==> src/rtl/wishbone_rr_arbiter_pkg.sv <==
// Shared constants for the Wishbone round-robin arbiter and its helpers.
// Holds the arbiter state encodings.
package wishbone_rr_arbiter_pkg;

   localparam logic [1:0] ST_IDLE    = 2'd0;
   localparam logic [1:0] ST_GRANTED = 2'd1;
   localparam logic [1:0] ST_ABORT   = 2'd2;

endpackage

==> src/rtl/wishbone_rr_arbiter_rr_priority_picker.sv <==
// Combinational round-robin picker: returns the first set request bit
// found by scanning ptr, ptr+1, ... modulo the vector width.
module rr_priority_picker #(
   parameter int unsigned WIDTH_LOG2 = 1
) (
   input  logic [(1 << WIDTH_LOG2)-1:0] req,
   input  logic [WIDTH_LOG2-1:0]        ptr,
   output logic [WIDTH_LOG2-1:0]        idx,
   output logic                         valid
);

   localparam int unsigned N = 1 << WIDTH_LOG2;

   logic [WIDTH_LOG2-1:0] cand;

   // NOTE: every signal written here gets a default first, so no path leaves it unassigned and no latch is inferred.
   always_comb begin
      idx   = '0;
      valid = 1'b0;
      cand  = '0;
      for (int unsigned k = 0; k < N; k++) begin
         cand = ptr + WIDTH_LOG2'(k);
         if (!valid && req[cand]) begin
            idx   = cand;
            valid = 1'b1;
         end
      end
   end

endmodule

==> src/rtl/wishbone_rr_arbiter.sv <==
// Round-robin Wishbone classic-cycle arbiter: one owner per CYC burst,
// with a per-transfer watchdog that aborts a slave that never acknowledges.
module wishbone_rr_arbiter
   import wishbone_rr_arbiter_pkg::*;
#(
   parameter int unsigned MASTERS_WIDTH  = 1,
   parameter int unsigned ADDRESS_WIDTH  = 16,
   parameter int unsigned DATA_WIDTH     = 16,
   parameter int unsigned TIMEOUT_CYCLES = 255
) (
   input  logic                                      clk,
   input  logic                                      rst,
   input  logic [(1 << MASTERS_WIDTH)-1:0]           mCycI,
   input  logic [(1 << MASTERS_WIDTH)-1:0]           mStbI,
   input  logic [(1 << MASTERS_WIDTH)-1:0]           mWeI,
   input  logic [(1 << MASTERS_WIDTH)*ADDRESS_WIDTH-1:0] mAdrIPacked,
   input  logic [(1 << MASTERS_WIDTH)*DATA_WIDTH-1:0]    mDatIPacked,
   output logic [(1 << MASTERS_WIDTH)*DATA_WIDTH-1:0]    mDatOPacked,
   output logic [(1 << MASTERS_WIDTH)-1:0]           mAckO,
   output logic [(1 << MASTERS_WIDTH)-1:0]           mErrO,
   output logic                                      sCycO,
   output logic                                      sStbO,
   output logic                                      sWeO,
   output logic [ADDRESS_WIDTH-1:0]                  sAdrO,
   output logic [DATA_WIDTH-1:0]                     sDatO,
   input  logic                                      sAckI,
   input  logic [DATA_WIDTH-1:0]                     sDatI
);

   localparam int unsigned N     = 1 << MASTERS_WIDTH;
   localparam int unsigned CNT_W = (TIMEOUT_CYCLES > 1) ? $clog2(TIMEOUT_CYCLES) : 1;
   localparam logic [CNT_W-1:0] CNT_LAST =
      CNT_W'((TIMEOUT_CYCLES == 0) ? 0 : TIMEOUT_CYCLES - 1);

   logic [1:0]               state_q, state_d;
   logic [MASTERS_WIDTH-1:0] owner_q, owner_d;
   logic [MASTERS_WIDTH-1:0] ptr_q, ptr_d;
   logic [CNT_W-1:0]         cnt_q, cnt_d;

   logic                     owner_cyc, active, timeout;
   logic [MASTERS_WIDTH-1:0] pick_ptr, pick_idx;
   logic                     pick_valid;

   assign owner_cyc = mCycI[owner_q];
   assign active    = (state_q == ST_GRANTED) && owner_cyc;
   assign timeout   = (TIMEOUT_CYCLES != 0) && active && sStbO && !sAckI && (cnt_q == CNT_LAST);

   // On release the hand-over scan already starts past the old owner.
   assign pick_ptr = (state_q == ST_GRANTED) ? owner_q + MASTERS_WIDTH'(1) : ptr_q;

   rr_priority_picker #(
      .WIDTH_LOG2 (MASTERS_WIDTH)
   ) u_picker (
      .req   (mCycI),
      .ptr   (pick_ptr),
      .idx   (pick_idx),
      .valid (pick_valid)
   );

   // NOTE: state flops use non-blocking assignments so every flop samples pre-edge values.
   always_ff @(posedge clk or posedge rst) begin
      if (rst) begin
         state_q <= ST_IDLE;
         owner_q <= '0;
         ptr_q   <= '0;
         cnt_q   <= '0;
      end else begin
         state_q <= state_d;
         owner_q <= owner_d;
         ptr_q   <= ptr_d;
         cnt_q   <= cnt_d;
      end
   end

   always_comb begin
      state_d = state_q;
      owner_d = owner_q;
      ptr_d   = ptr_q;
      cnt_d   = '0;
      case (state_q)
         ST_IDLE: begin
            if (pick_valid) begin
               state_d = ST_GRANTED;
               owner_d = pick_idx;
            end
         end
         ST_GRANTED: begin
            if (owner_cyc) begin
               if (timeout) begin
                  state_d = ST_ABORT;
               end else if ((TIMEOUT_CYCLES != 0) && sStbO && !sAckI) begin
                  cnt_d = cnt_q + CNT_W'(1);
               end
            end else begin
               ptr_d = owner_q + MASTERS_WIDTH'(1);
               if (pick_valid) begin
                  owner_d = pick_idx;
               end else begin
                  state_d = ST_IDLE;
               end
            end
         end
         ST_ABORT: begin
            if (!owner_cyc) begin
               ptr_d   = owner_q + MASTERS_WIDTH'(1);
               state_d = ST_IDLE;
            end
         end
         default: state_d = ST_IDLE;
      endcase
   end

   always_comb begin
      sCycO = 1'b0;
      sStbO = 1'b0;
      sWeO  = 1'b0;
      sAdrO = '0;
      sDatO = '0;
      mAckO = '0;
      mErrO = '0;
      if (active) begin
         sCycO          = 1'b1;
         sStbO          = mStbI[owner_q];
         sWeO           = mWeI[owner_q];
         sAdrO          = mAdrIPacked[owner_q*ADDRESS_WIDTH +: ADDRESS_WIDTH];
         sDatO          = mDatIPacked[owner_q*DATA_WIDTH +: DATA_WIDTH];
         mAckO[owner_q] = sAckI;
         mErrO[owner_q] = timeout;
      end
   end

   assign mDatOPacked = {N{sDatI}};

endmodule

==> config.mk <==
export PLATFORM = asap7
export DESIGN_NAME = wishbone_rr_arbiter
export DESIGN_NICKNAME = d
export VERILOG_FILES = /design/src/rtl/wishbone_rr_arbiter_pkg.sv /design/src/rtl/wishbone_rr_arbiter_rr_priority_picker.sv /design/src/rtl/wishbone_rr_arbiter.sv
export SDC_FILE = /design/constraint.sdc
export NUM_CORES = 1
export LEC_CHECK = 0
export BUFFER_PORTS_ARGS = -buffer_cell BUFx4_ASAP7_75t_R
export CELL_PAD_IN_SITES_DETAIL_PLACEMENT = 2
export CELL_PAD_IN_SITES_GLOBAL_PLACEMENT = 2
export CORE_ASPECT_RATIO = 0.7
export CORE_MARGIN = 1
export CORE_UTILIZATION = 18
export CORNER = TC
export CTS_BUF_LIST = BUFx2_ASAP7_75t_R
export CTS_CLUSTER_SIZE = 28
export DETAILED_ROUTE_END_ITERATION = 8
export PLACE_DENSITY = 0.9
export SETUP_SLACK_MARGIN = 50.0
export SLEW_MARGIN = 20
export SYNTH_ARGS = -nofsm -noshare
export SYNTH_HDL_FRONTEND = slang
export SYNTH_SLANG_ARGS = --single-unit
==> constraint.sdc <==
# times in ps, capacitances in fF
create_clock -name clk -period 239 [get_ports clk]
set_input_delay 0 -clock clk [delete_from_list [all_inputs] [get_ports clk]]
set_output_delay 0 -clock clk [all_outputs]
set_load 0.5 [all_outputs]
* Word level (Yosys, flattened, before mapping)
Cells that the tools add are included.
** Storage, ports and cells
- Bits in registers :: 12
- Bits of input ports :: 89
- Output and inout port bits :: 71
- Logic and storage cells :: 76
** Operators by class
- $add $sub $neg :: 3
- $lt $le $gt $ge :: 4
- Equality and inequality tests :: 8
- Shift-type cells :: 2
- Mux-type cells :: 37
- Bitwise operators :: 3
- Reductions and logical operators :: 15
** Operator list (number)
- 32-bit by 6-bit variable part select with 16-bit output :: 2
- 16-bit two-way mux :: 2
- 8-bit two-way mux :: 4
- 1-bit two-way mux :: 21
- 2-bit two-way mux :: 7
- 8-bit by 1-bit adder with 8-bit output (second input constant) :: 1
- 8-bit equality test (second input constant) :: 1
- 1-bit logical AND :: 7
- 1-bit by 2-bit < comparator with 1-bit output (second input constant) :: 3
- 2-bit != test (second input constant) :: 3
- 3-bit != test (second input constant) :: 2
- 2-bit one-hot mux with 3 select lines :: 1
- 2-bit AND :: 2
- 2-bit AND reduction :: 2
- 4-bit AND reduction :: 1
- 1-bit adder (second input constant) :: 2
- 2-bit by 1-bit equality test with 1-bit output (second input constant) :: 1
- 2-bit equality test (second input constant) :: 1
- 1-bit zero test :: 2
- 2-bit zero test :: 1
- 1-bit one-hot mux with 2 select lines :: 1
- 2-bit nonzero test :: 1
- 2-bit OR reduction :: 1
- 1-bit demux with 1-bit select :: 1
- 2 further kinds :: 2

* Logic depth before layout (Yosys ltp)
Gate-level depths: netlist (run 1).
- Depth in word-level cells :: 11
- Mapped depth :: 6
- Mapped depth without buffers :: 4

* Modules after synthesis
A second synthesis (run 1) with hierarchy kept.
** Unflattened totals
- Cells, all modules :: 221
- Area, all modules :: 23.284 µm²
** Modules (own cells, without submodules)
- wishbone_rr_arbiter :: times used 1, cells each 218, area an instance 23.022 µm²
- rr_priority_picker :: times used 1, cells each 3, area an instance 0.262 µm²

* Worst setup path before layout (run 1)
Ideal clock, no wire load.
- Path kind :: register to register
- Start :: register cnt_q[1]
- End :: register state_q[0]
- Library setup time :: 8.7 ps
- Arrival time :: 247.1 ps
- Path slack :: -16.8 ps
- Cell stages (with the launch flop) :: 6
- Buffers on the path :: 1
- Path through :: DFFASRHQNx1 -> OR4x1 -> OR5x1 -> BUFx3 -> OR3x1 -> AO32x1
** Between the ends
- Longest elaborated chain between the ends :: 4
** RTL lines
- start, declared :: line wishbone_rr_arbiter.sv:38 : logic [CNT_W-1:0] cnt_q, cnt_d;
- start signal, assigned :: line wishbone_rr_arbiter.sv:71 : cnt_q <= cnt_d;
- 8-bit equality test :: line wishbone_rr_arbiter.sv:46 : assign timeout = (TIMEOUT_CYCLES != 0) && active && sStbO && !sAckI && (cnt_q == CNT_LAST);
- 1-bit logical AND :: line wishbone_rr_arbiter.sv:46
- 3-bit != test (no line)
- 4-bit AND reduction (no line)
- end signal, assigned :: line wishbone_rr_arbiter.sv:68 : state_q <= state_d;
- end, declared :: line wishbone_rr_arbiter.sv:35 : logic [1:0] state_q, state_d;
No other way between the ends.
A chain may end at the register's enable or synchronous reset.

* Worst setup path after layout (run 1)
- Start :: register owner_q
- End :: output mErrO[0]
** Between the ends
- Longest elaborated chain between the ends :: 9
- Elaborated cells on any way between the ends :: 16
- Those cells by class :: 2 x order compare; 8 x mux; 1 x bitwise; 5 x reduce/logical
** RTL lines
- start, declared :: line wishbone_rr_arbiter.sv:36 : logic [MASTERS_WIDTH-1:0] owner_q, owner_d;
- start signal, assigned :: line wishbone_rr_arbiter.sv:69 : owner_q <= owner_d;
- 1-bit two-way mux (not written as such) (2 in series) :: line wishbone_rr_arbiter.sv:44 : assign owner_cyc = mCycI[owner_q];
- 1-bit logical AND :: line wishbone_rr_arbiter.sv:45 : assign active = (state_q == ST_GRANTED) && owner_cyc;
- 1-bit two-way mux :: line wishbone_rr_arbiter.sv:121 : if (active) begin
- 1-bit logical AND (3 in series) :: line wishbone_rr_arbiter.sv:46
- 2-bit AND (no line)
- 2-bit two-way mux * :: line wishbone_rr_arbiter.sv:121
- end, declared :: line wishbone_rr_arbiter.sv:20 : output logic [(1 << MASTERS_WIDTH)-1:0] mErrO,
Mark *: on every way between the ends. The rest lies on a longest branch, timed or not. The select of a mux whose other input is x is not followed.

==> results of run 1 <==
==> cell usage after synthesis <==
cell         number
NAND2x1           2
OR5x1             1
XNOR2x2           1
AOI21x1           2
AND4x1            4
TIEHIx1           1
OAI22x1           1
AND4x2            4
AO22x1            1
OAI21x1           4
AND2x2           37
AND3x1           39
OR2x2             2
AO21x1           36
OR3x1             4
XOR2x2            3
BUFx2            50
BUFx3             1
AO32x1            2
OA21x2            1
DFFASRHQNx1      12
INVx1             7
OR4x1             1
NOR2x1            1
==> layer usage <==
layer	global-route usage, %	up-vias	wire length [µm]
M4	3.12	82	95
M2	12.6	1277	345
M7	0	-	0
M6	0.406	0	5
M3	13.0	169	429
M5	1.36	24	51
M1	-	942	-
==> registers in the layout (all words and copies together), names as in the netlist <==
signal	cells
owner_q	1
state_q	2
ptr_q	1
cnt_q	8
==> cell families after synthesis <==
family,Yosys count
AOI/OAI and AO/OA,47
xor gates and xnor gates,4
buffers and inverters,58
DFF,12
other,1
and+or+nand+nor,95
==> cell usage in the layout, fill, tap and decap left out, types with 2 or more instances in the layout <==
cell / n
TIEHIx1: 12
OAI21x1: 4
BUFx4f: 39
AND4x1: 4
BUFx12f: 6
AO32x1: 2
AND2x4: 4
AND2x2: 33
AND4x2: 4
BUFx2: 6
INVx2: 3
OR3x1: 4
DFFASRHQNx1: 12
AOI21x1: 2
AO21x1: 35
BUFx6f: 13
XOR2x2: 3
AND3x1: 38
BUFx4: 75
BUFx3: 23
INVx1: 4
OR2x2: 2
==> area by class of cell <==
| type | count | share of cell area, % |
|---|---|---|
| Timing Repair Buffer | 159 | 45.1 |
| Multi-Input combinational cell | 146 | 35.4 |
| Sequential cell | 12 | 11.5 |
| Tap cell | 68 | 5.00 |
| Tie cell | 12 | 1.32 |
| Inverter | 7 | 0.919 |
| Clock buffer | 3 | 0.551 |
| Clock inverter | 1 | 0.147 |
==> worst min-delay path by stage <==
stage,startpoint,cells past startpoint,slack [ps],endpoint
2_1_floorplan,rst,1,4,cnt_q[0]
3_3_place_gp,sDatI[10],0,0.02,mDatOPacked[10]
3_5_place_dp,sDatI[10],0,0.02,mDatOPacked[10]
4_1_cts,sDatI[10],0,0.02,mDatOPacked[10]
5_1_grt,sDatI[7],0,0.02,mDatOPacked[23]
6_report,sDatI[13],0,0.02,mDatOPacked[29]
==> repair_timing <==
| action | CTS | global route |
|---|---|---|
| gates resized for setup | 56 | 26 |
| cloned | 7 | 1 |
| setup endpoints to repair | 49 | 51 |
| endpoints found under the hold margin | 14 | 0 |
| hold buffers | 3 | 0 |
| setup buffers | 16 | 3 |
| pin swaps | 18 | 21 |
==> worst register-to-register path, stage by stage, from the launching register on <==
cell and delay, ps:
DFFASRHQNx1 63, BUFx3 26, AND2x4 20, AO21x2 23, AND4x1 36, BUFx6f 20
BUFx3 18, BUFx6f 19, AND4x2 34
==> metrics by stage <==
step | instance area, µm² | utilization, % | setup TNS [ps]
6_report | 39.7 | 32.7 | -1447
5_1_grt | 39.7 | 32.7 | -1894
4_1_cts | 38.5 | 31.7 | -1292
3_5_place_dp | 34.2 | 28.1 | -18.6
3_3_place_gp | 34.2 | 28.1 | -0.0392
2_1_floorplan | 23.3 | - | -18.6
==> power by group through the flow <==
| stage | Sequential [mW] | Combinational, mW | Clock (mW) |
|---|---|---|---|
| floorplan | 0.0501 | 0.162 | 0 |
| global placement | 0.0529 | 0.236 | 0 |
| detailed placement | 0.0531 | 0.238 | 0 |
| CTS | 0.0501 | 0.305 | 0.0367 |
| global route | 0.0505 | 0.335 | 0.0397 |
| finish | 0.0502 | 0.318 | 0.0372 |
==> results.sh, run 1 <==
export IMPL_seqPwrFrac_pct=12.4
export IMPL_synth_top_area_share_pct=20.4
export IMPL_fin_hold_viols=0
export IMPL_netlist_instances=217
export IMPL_largest_net_degree_at_the_start_of_global_routing=23
export IMPL_dieWidth_um=15.3
export IMPL_cell_internal_pwr_mw=0.259
export IMPL_p_per_area_nw_per_um2=10200
export IMPL_design_power_total_mw=0.406
export IMPL_firstDrtPassIters=2
export IMPL_timing_critical_path_buf_inv=3
export IMPL_achievable_frequency_ghz=3.53
export IMPL_yosysTopAreaCell="DFFASRHQNx1"
export IMPL_routed_via_density=6.11
export IMPL_synth_xor_area_share_pct=2.88
export IMPL_tritoncts_num_buffers=3
export IMPL_timing_critical_path_from="owner_q"
export IMPL_avgSynthCellArea_um2=0.103
export IMPL_run_status="complete, but fails checks"
export IMPL_cts_sinks=12
export IMPL_floorplan_initialDensity_pct=18.3
export IMPL_worst_setup_timing_slack_at_the_placement_stage_ps=-4.44
export IMPL_post_route_cells_drive_above_1_share_pct=63.8
export IMPL_switching_power_mw=0.147
export IMPL_critical_path_most_common_cell="AND4x1"
export IMPL_maxSlewViolCount=0
export IMPL_setup_violations_final=47
export IMPL_wl_per_cell_um=2.27
export IMPL_synth_warnings=1
export IMPL_synth_compound_area_share_pct=20.0
export IMPL_synth_simple_area_share_pct=38.3
export IMPL_finalWorstSetupSlack_ps=-44.4
export IMPL_die_height_um=11.3
export IMPL_drtIter0Drc=45
export IMPL_fin_skew_ps=3.03
export IMPL_grt_overflow_total=0
export IMPL_final_cell_count_no_fill=408
export IMPL_p_leak_nw=42.1
export IMPL_ys_top_cells_by_area="DFFASRHQNx1, BUFx2, AND3x1"
export IMPL_row_count=34
export IMPL_power_clock_fraction_pct=9.2
export IMPL_synthesis_area_um2=22.3
export IMPL_antenna_cells_inserted=0
export IMPL_power_switching_share_pct=36.1
export IMPL_worst_path_max_fanout=4
export IMPL_worstPathRequired_ps=239
export IMPL_num_fill_cells=726
export IMPL_core_area_um2=121
export IMPL_critical_path_endpoint="mErrO[0]"
export IMPL_slew_limit_headroom_pct=64.6
export IMPL_vias=2494
export IMPL_tightest_slew_ps=113
export IMPL_buffer_ports_inserted=111
export IMPL_r2r_slack_ps=-35
export IMPL_hold_ws_ps=0.0151
export IMPL_yosys_area_share_adder_pct=0
export IMPL_flow_area_growth_from_synthesis_pct=78.1
export IMPL_combinational_power_share_pct=78.4
export IMPL_critical_register_to_register_path_endpoint="cnt_q[2]"
export IMPL_final_min_clock_period_ps=283
export IMPL_ys_types=24
export IMPL_rsz0062_at_grt="true"
export IMPL_grt_pass1_vias=2599
export IMPL_io_pins=160
export IMPL_cts_reportedPaths_clkPinSlew_ps=26
export IMPL_total_routed_wirelength_um=928
export IMPL_timing_setup_critical_path_class="register to output pin"
export IMPL_total_area_of_multi_input_combinational_cells_um2=14.1
export IMPL_final_net_count=430
export IMPL_tritoncts="built"
export IMPL_crit_slowest_cell="DFFASRHQNx1"
export IMPL_synth_ff_latch_count=12
export IMPL_gr_usage_all_layers_pct=6.26
export IMPL_worstReg2RegStart="owner_q"
export IMPL_cp_end_kind="output pin"
export IMPL_worstSkewPairLatency_ps=44
export IMPL_synth_sequential_area_ratio_pct=20.4
export IMPL_cts_root_buf="BUFx2"
export IMPL_synth_comb_area_leader="simple AND/OR/NAND/NOR gates"
export IMPL_place_detailed_hpwl_um=652
export IMPL_first_pass_grt_wire_length_um=1350
export IMPL_arrival_ps=283
export IMPL_final_seq_area_um2=4.55
export IMPL_power_ir_vdd_worst_v=0.00149
export IMPL_critical_path_cell_chain="BUFx3 -> AND2x4 -> AO21x2 -> AND4x1 -> BUFx6f -> AND4x1 -> BUFx4f"
export IMPL_max_cap_violations=0
export IMPL_largest_delay_share_family_worst_path="simple AND/OR/NAND/NOR gates"
export IMPL_floorplan_die_area_um2=173
export IMPL_route_detailed_drc=0
export IMPL_post_route_period_util_pct=119
export IMPL_gpl_final_weighted_congestion=0.559
export IMPL_post_route_ant_nets=0
export IMPL_cp_depth=7
export IMPL_cts_path_max_buffers=2
export IMPL_start_kind="register"
export IMPL_htreeDepth=1
export IMPL_holdCritPathClass="input port to output pin"
export IMPL_timing_critical_path_slowest_cell_delay_ps=63
export IMPL_rr_worst_depth=8
export IMPL_failed_checks="setup timing"
export IMPL_placedCellCount=374
Note: power is estimated with default switching activity, not from simulation.
==> run 2: changes to the inputs <==
--- a/config.mk
+++ b/config.mk
@@ -12,11 +12,10 @@
 export CORE_MARGIN = 1
 export CORE_UTILIZATION = 18
 export CORNER = TC
-export CTS_BUF_LIST = BUFx2_ASAP7_75t_R
 export CTS_CLUSTER_SIZE = 28
 export DETAILED_ROUTE_END_ITERATION = 8
 export PLACE_DENSITY = 0.9
-export SETUP_SLACK_MARGIN = 50.0
+export SETUP_SLACK_MARGIN = 30.0
 export SLEW_MARGIN = 20
 export SYNTH_ARGS = -nofsm -noshare
 export SYNTH_HDL_FRONTEND = slang
==> run 2 against run 1 <==
Hold slack got worse by 0.45 ps; fmax decreased by 0.87%; combinational power decreased by 6.6%; sequential power decreased by 1%; the flow finishes with violations (hold timing, setup timing); clock power increased by 16%; non-clock buffer count decreased by 5; die area unchanged; critical path depth unchanged; first-iteration DRC count increased by 18%; total power decreased by 3.9%; clock skew decreased by 1.4 ps.
==> results.sh, run 2 (synthesized netlist as in run 1, its figures left out) <==
export IMPL_run_status="complete, but fails checks"
export IMPL_failed_checks="hold timing, setup timing"
export IMPL_maxSlewViolCount=0
export IMPL_max_ffs_per_register=8
export IMPL_cts_sinks=12
export IMPL_fin_skew_ps=1.64
export IMPL_route_detailed_drc=0
export IMPL_fin_hold_viols=1
export IMPL_wl_per_cell_um=2.13
export IMPL_worstPathRequired_ps=239
export IMPL_total_routed_wirelength_um=857
export IMPL_io_pins=160
export IMPL_tritoncts="built"
export IMPL_arrival_ps=286
export IMPL_cts_root_buf="BUFx4"
export IMPL_rsz0062_at_grt="true"
export IMPL_p_per_area_nw_per_um2=10100
export IMPL_power_ir_vdd_worst_v=0.00220
export IMPL_final_seq_area_um2=4.55
export IMPL_tritoncts_num_buffers=3
export IMPL_worst_path_max_fanout=15
export IMPL_slew_limit_headroom_pct=64.6
export IMPL_cp_end_kind="output pin"
export IMPL_achievable_frequency_ghz=3.50
export IMPL_first_pass_grt_wire_length_um=1270
export IMPL_htreeDepth=1
export IMPL_dieWidth_um=15.3
export IMPL_grt_overflow_total=0
export IMPL_tightest_slew_ps=113
export IMPL_grt_pass1_vias=2542
export IMPL_gr_usage_all_layers_pct=5.83
export IMPL_antenna_cells_inserted=0
export IMPL_die_height_um=11.3
export IMPL_largest_net_degree_at_the_start_of_global_routing=34
export IMPL_r2r_slack_ps=-34
export IMPL_hold_ws_ps=-0.439
export IMPL_cts_path_max_buffers=2
export IMPL_buffer_ports_inserted=111
export IMPL_final_min_clock_period_ps=286
export IMPL_drtIter0Drc=53
export IMPL_post_route_period_util_pct=120
export IMPL_worstSkewPairLatency_ps=49
export IMPL_core_area_um2=121
export IMPL_total_area_of_multi_input_combinational_cells_um2=13.9
export IMPL_holdCritPathClass="input port to asynchronous set/reset pin"
export IMPL_post_route_ant_nets=0
export IMPL_post_route_cells_drive_above_1_share_pct=62.3
export IMPL_routed_via_density=5.94
export IMPL_row_count=34
export IMPL_critical_path_endpoint="sAdrO[1]"
export IMPL_gpl_final_weighted_congestion=0.542
export IMPL_max_cap_violations=0
export IMPL_fin_util_pct=31.7
export IMPL_place_detailed_hpwl_um=669
export IMPL_layout_top_registers="cnt_q (8), state_q (2)"
export IMPL_total_negative_slack_ps=-1707
export IMPL_firstDrtPassIters=2
export IMPL_worstReg2RegStart="owner_q"
export IMPL_p_leak_nw=40.7
export IMPL_timing_critical_path_from="owner_q"
export IMPL_setup_violations_final=47
export IMPL_floorplan_die_area_um2=173
export IMPL_max_flop_register="cnt_q"
export IMPL_cts_reportedPaths_clkPinSlew_ps=17
export IMPL_floorplan_initialDensity_pct=18.3
export IMPL_finalWorstSetupSlack_ps=-46.9
export IMPL_layout_common_cells="BUFx4, AND3x1, AO21x1, AND2x2, BUFx4f"
export IMPL_final_net_count=425
export IMPL_vias=2387
export IMPL_flow_area_growth_from_synthesis_pct=73.0
export IMPL_start_kind="register"
export IMPL_rr_worst_depth=8
export IMPL_timing_setup_critical_path_class="register to output pin"
export IMPL_mostFrequentLayoutCell="BUFx4"
export IMPL_critical_register_to_register_path_endpoint="cnt_q[7]"
export IMPL_num_fill_cells=692
[run 2: timing repair]
action,CTS,global route
gates resized for setup,50,15
cloned,3,1
pin swaps,7,8
hold buffers,4,0
setup buffers,9,4
endpoints found under the setup margin,49,50
hold endpoints to repair,14,0
[run 2: critical path, cell delays in order, from the launching register on]
cell and delay (ps):
DFFASRHQNx1 65, BUFx3 29, AND2x4 20, AO21x1 26, BUFx6f 26, BUFx12f 22, AND3x1 19, BUFx4 25
[run 2: layout make-up]
| type | instances | share of cell area (%) |
|---|---|---|
| Multi-Input combinational cell | 146 | 36.2 |
| Clock buffer | 3 | 0.795 |
| Sequential cell | 12 | 11.8 |
| Inverter | 7 | 0.909 |
| Timing Repair Buffer | 154 | 43.8 |
| Tap cell | 68 | 5.15 |
| Tie cell | 12 | 1.36 |
[run 2: worst min-delay path by stage]
| stage | depth (start not counted) | slack, ps | startpoint | endpoint |
|---|---|---|---|---|
| CTS | 0 | 0.02 | sDatI[5] | mDatOPacked[5] |
| detailed placement | 0 | 0.02 | sDatI[5] | mDatOPacked[5] |
| finish | 3 | -0.4 | rst | cnt_q[4] |
| floorplan | 1 | 4 | rst | cnt_q[0] |
| global route | 0 | 0.02 | sDatI[3] | mDatOPacked[3] |
| global placement | 0 | 0.02 | sDatI[5] | mDatOPacked[5] |
[run 2: power breakdown]
group / switching, mW / internal (mW)
clock network: 0.0205 / 0.0227
logic: 0.111 / 0.186
registers: 0.00477 / 0.0449
total: 0.136 / 0.254
[run 2: routing by layer]
metal,vias up,routed length [µm],GRT usage (%)
M3,151,379,11.4
M5,18,84,2.59
M4,95,101,3.79
M7,-,0,0
M1,931,-,-
M6,0,3,0.295
M2,1192,288,10.8
[run 2: per-stage QoR]
| step | hold WS [ps] | power [mW] | std cells | area, µm² | setup WS, ps |
|---|---|---|---|---|---|
| 5_1_grt | 0.0193 | 0.407 | 402 | 38.5 | -53.0 |
| 3_5_place_dp | 0.0153 | 0.297 | 378 | 34.5 | -2.60 |
| 2_1_floorplan | 3.60 | 0.202 | 228 | 22.8 | -11.4 |
| 6_report | -0.439 | 0.390 | 402 | 38.5 | -46.9 |
| 4_1_cts | 0.0153 | 0.381 | 397 | 37.7 | -44.9 |
| 3_3_place_gp | 0.0153 | 0.293 | 378 | 34.5 | -2.17 |
==> run 3: changes to the inputs <==
--- a/config.mk
+++ b/config.mk
@@ -14,7 +14,7 @@
 export CORNER = TC
 export CTS_CLUSTER_SIZE = 28
 export DETAILED_ROUTE_END_ITERATION = 8
-export PLACE_DENSITY = 0.9
+export PLACE_DENSITY = 0.83
 export SETUP_SLACK_MARGIN = 30.0
 export SLEW_MARGIN = 20
 export SYNTH_ARGS = -nofsm -noshare
==> run 3 against run 2 <==
The flow still finishes with violations (hold timing, setup timing); global-route usage increased by 0.20 points; sequential power is 2% higher; fmax grew 0.19%; die area did not move; sequential cell count unchanged; sequential share of layout area decreased by 0.22 points; total power grew 5.4%; hold slack hardly changed.
==> results.sh, run 3 (synthesized netlist as in run 1, its figures left out) <==
export IMPL_run_status="complete, but fails checks"
export IMPL_failed_checks="hold timing, setup timing"
export IMPL_post_route_cells_drive_above_1_share_pct=62.8
export IMPL_routed_via_density=6.11
export IMPL_wl_per_cell_um=2.30
export IMPL_rsz0062_at_grt="true"
export IMPL_largest_net_degree_at_the_start_of_global_routing=25
export IMPL_timing_critical_path_slowest_cell_delay_ps=61
export IMPL_worstSkewPairLatency_ps=49
export IMPL_route_detailed_drc=0
export IMPL_power_ir_vdd_worst_v=0.00230
export IMPL_io_pins=160
export IMPL_vias=2485
export IMPL_setup_violations_final=48
export IMPL_crit_slowest_cell="DFFASRHQNx1"
export IMPL_seqPwrFrac_pct=12.3
export IMPL_cts_path_max_buffers=2
export IMPL_grt_overflow_total=0
export IMPL_row_count=34
export IMPL_tritoncts_num_buffers=3
export IMPL_floorplan_initialDensity_pct=18.3
export IMPL_firstDrtPassIters=4
export IMPL_p_leak_nw=41.4
export IMPL_combinational_power_share_pct=77.2
export IMPL_max_cap_violations=0
export IMPL_flow_area_growth_from_synthesis_pct=76.3
export IMPL_fin_skew_ps=1.75
export IMPL_largest_delay_share_family_worst_path="simple AND/OR/NAND/NOR gates"
export IMPL_total_routed_wirelength_um=937
export IMPL_max_ffs_per_register=8
export IMPL_holdCritPathClass="input port to asynchronous set/reset pin"
export IMPL_post_route_ant_nets=0
export IMPL_max_flop_register="cnt_q"
export IMPL_start_kind="register"
export IMPL_dieWidth_um=15.3
export IMPL_cp_end_kind="output pin"
export IMPL_switching_power_mw=0.142
export IMPL_place_detailed_hpwl_um=666
export IMPL_power_switching_share_pct=34.7
export IMPL_cts_reportedPaths_clkPinSlew_ps=17
export IMPL_floorplan_die_area_um2=173
export IMPL_p_per_area_nw_per_um2=10500
export IMPL_grt_pass1_vias=2552
export IMPL_cts_root_buf="BUFx4"
export IMPL_gpl_final_weighted_congestion=0.516
export IMPL_first_pass_grt_wire_length_um=1320
export IMPL_core_area_um2=121
export IMPL_worstReg2RegStart="owner_q"
export IMPL_critical_path_cell_chain="BUFx3 -> AND2x4 -> AO21x2 -> AND4x1 -> BUFx6f -> AND4x1 -> BUFx4f"
export IMPL_timing_setup_critical_path_class="register to output pin"
export IMPL_gr_usage_all_layers_pct=6.03
export IMPL_final_min_clock_period_ps=285
export IMPL_buffer_ports_inserted=111
export IMPL_tritoncts="built"
export IMPL_total_negative_slack_ps=-1669
export IMPL_worstPathRequired_ps=239
export IMPL_r2r_slack_ps=-34
export IMPL_finalWorstSetupSlack_ps=-46.4
export IMPL_layout_common_cells="BUFx4, AND3x1, AO21x1, AND2x2, BUFx3"
export IMPL_rr_worst_depth=8
export IMPL_timing_critical_path_buf_inv=3
export IMPL_htreeDepth=1
export IMPL_post_route_period_util_pct=119
export IMPL_antenna_cells_inserted=0
export IMPL_fin_hold_viols=3
export IMPL_critical_path_most_common_cell="AND4x1"
export IMPL_layout_top_registers="cnt_q (8), state_q (2)"
export IMPL_arrival_ps=285
export IMPL_final_net_count=430
export IMPL_design_power_total_mw=0.411
export IMPL_critical_register_to_register_path_endpoint="cnt_q[3]"
export IMPL_slew_limit_headroom_pct=65.0
export IMPL_drtIter0Drc=48
export IMPL_tightest_slew_ps=112
export IMPL_mostFrequentLayoutCell="BUFx4"
export IMPL_hold_ws_ps=-0.410
export IMPL_worst_path_max_fanout=4
export IMPL_power_clock_fraction_pct=10.5
export IMPL_die_height_um=11.3
export IMPL_maxSlewViolCount=0
export IMPL_cts_sinks=12
export IMPL_achievable_frequency_ghz=3.50
export IMPL_cell_internal_pwr_mw=0.268
-- run 3: routing by layer --
metal / vias to the layer above / track usage [%] / wire [µm]
M2: 1260 / 13.2 / 351
M1: 941 / - / -
M4: 83 / 2.84 / 109
M3: 177 / 11.5 / 415
M7: - / 0 / 0
M5: 24 / 1.58 / 52
M6: 0 / 0.590 / 7
-- run 3: metrics by stage --
step | instance area [µm²] | utilization [%] | instances | hold WS (ps) | setup WS [ps]
global route | 39.2 | 32.3 | 407 | 0.0193 | -53.8
finish | 39.2 | 32.3 | 407 | -0.410 | -46.4
global placement | 34.2 | 28.1 | 375 | 0.0152 | 3.53
floorplan | 22.8 | - | 228 | 3.60 | -11.4
CTS | 37.1 | 30.6 | 395 | 0.0152 | -43.5
detailed placement | 34.2 | 28.1 | 375 | 0.0152 | -4.83
-- run 3: how the worst max path moves through the flow --
stage | from | slack (ps) | depth (start not counted) | end
floorplan | cnt_q[1] | -11 | 5 | state_q[0]
global placement | owner_q | 4 | 6 | mErrO[1]
detailed placement | owner_q | -5 | 5 | cnt_q[2]
CTS | cnt_q[4] | -44 | 5 | mErrO[1]
global route | owner_q | -54 | 7 | mErrO[0]
finish | owner_q | -46 | 7 | mErrO[0]
-- run 3: power by group through the flow --
| stage | clock (mW) | sequential [mW] | combinational, mW |
|---|---|---|---|
| 3_3_place_gp | 0 | 0.0519 | 0.239 |
| 5_1_grt | 0.0445 | 0.0506 | 0.334 |
| 2_1_floorplan | 0 | 0.0498 | 0.152 |
| 6_report | 0.0430 | 0.0505 | 0.317 |
| 3_5_place_dp | 0 | 0.0524 | 0.243 |
| 4_1_cts | 0.0421 | 0.0499 | 0.287 |
-- run 3: layout make-up --
type                       instances  area [µm²]
clock buffer                       3       0.306
fill                             693        82.2
inverter                           7       0.365
multi-input combinational        146        13.8
sequential                        12        4.55
tap                               68        1.98
tie                               12       0.525
timing repair buffer             159        17.7
-- run 3: worst register-to-register path, stage delays in order, from the launching register on --
cell	delay, ps
DFFASRHQNx1	61
BUFx3	28
AND2x4	21
AO21x2	21
AND4x1	34
BUFx6f	20
BUFx3	19
BUFx6f	18
AND4x2	33
-- run 3: repair_timing --
action                     4_1_cts  5_1_grt
setup buffers                   11        7
setup endpoints to repair       50       51
gates resized for setup         26       40
hold buffers                     4        0
pin swaps                        4        9
hold endpoints to repair        14        0
cloned                           2        5
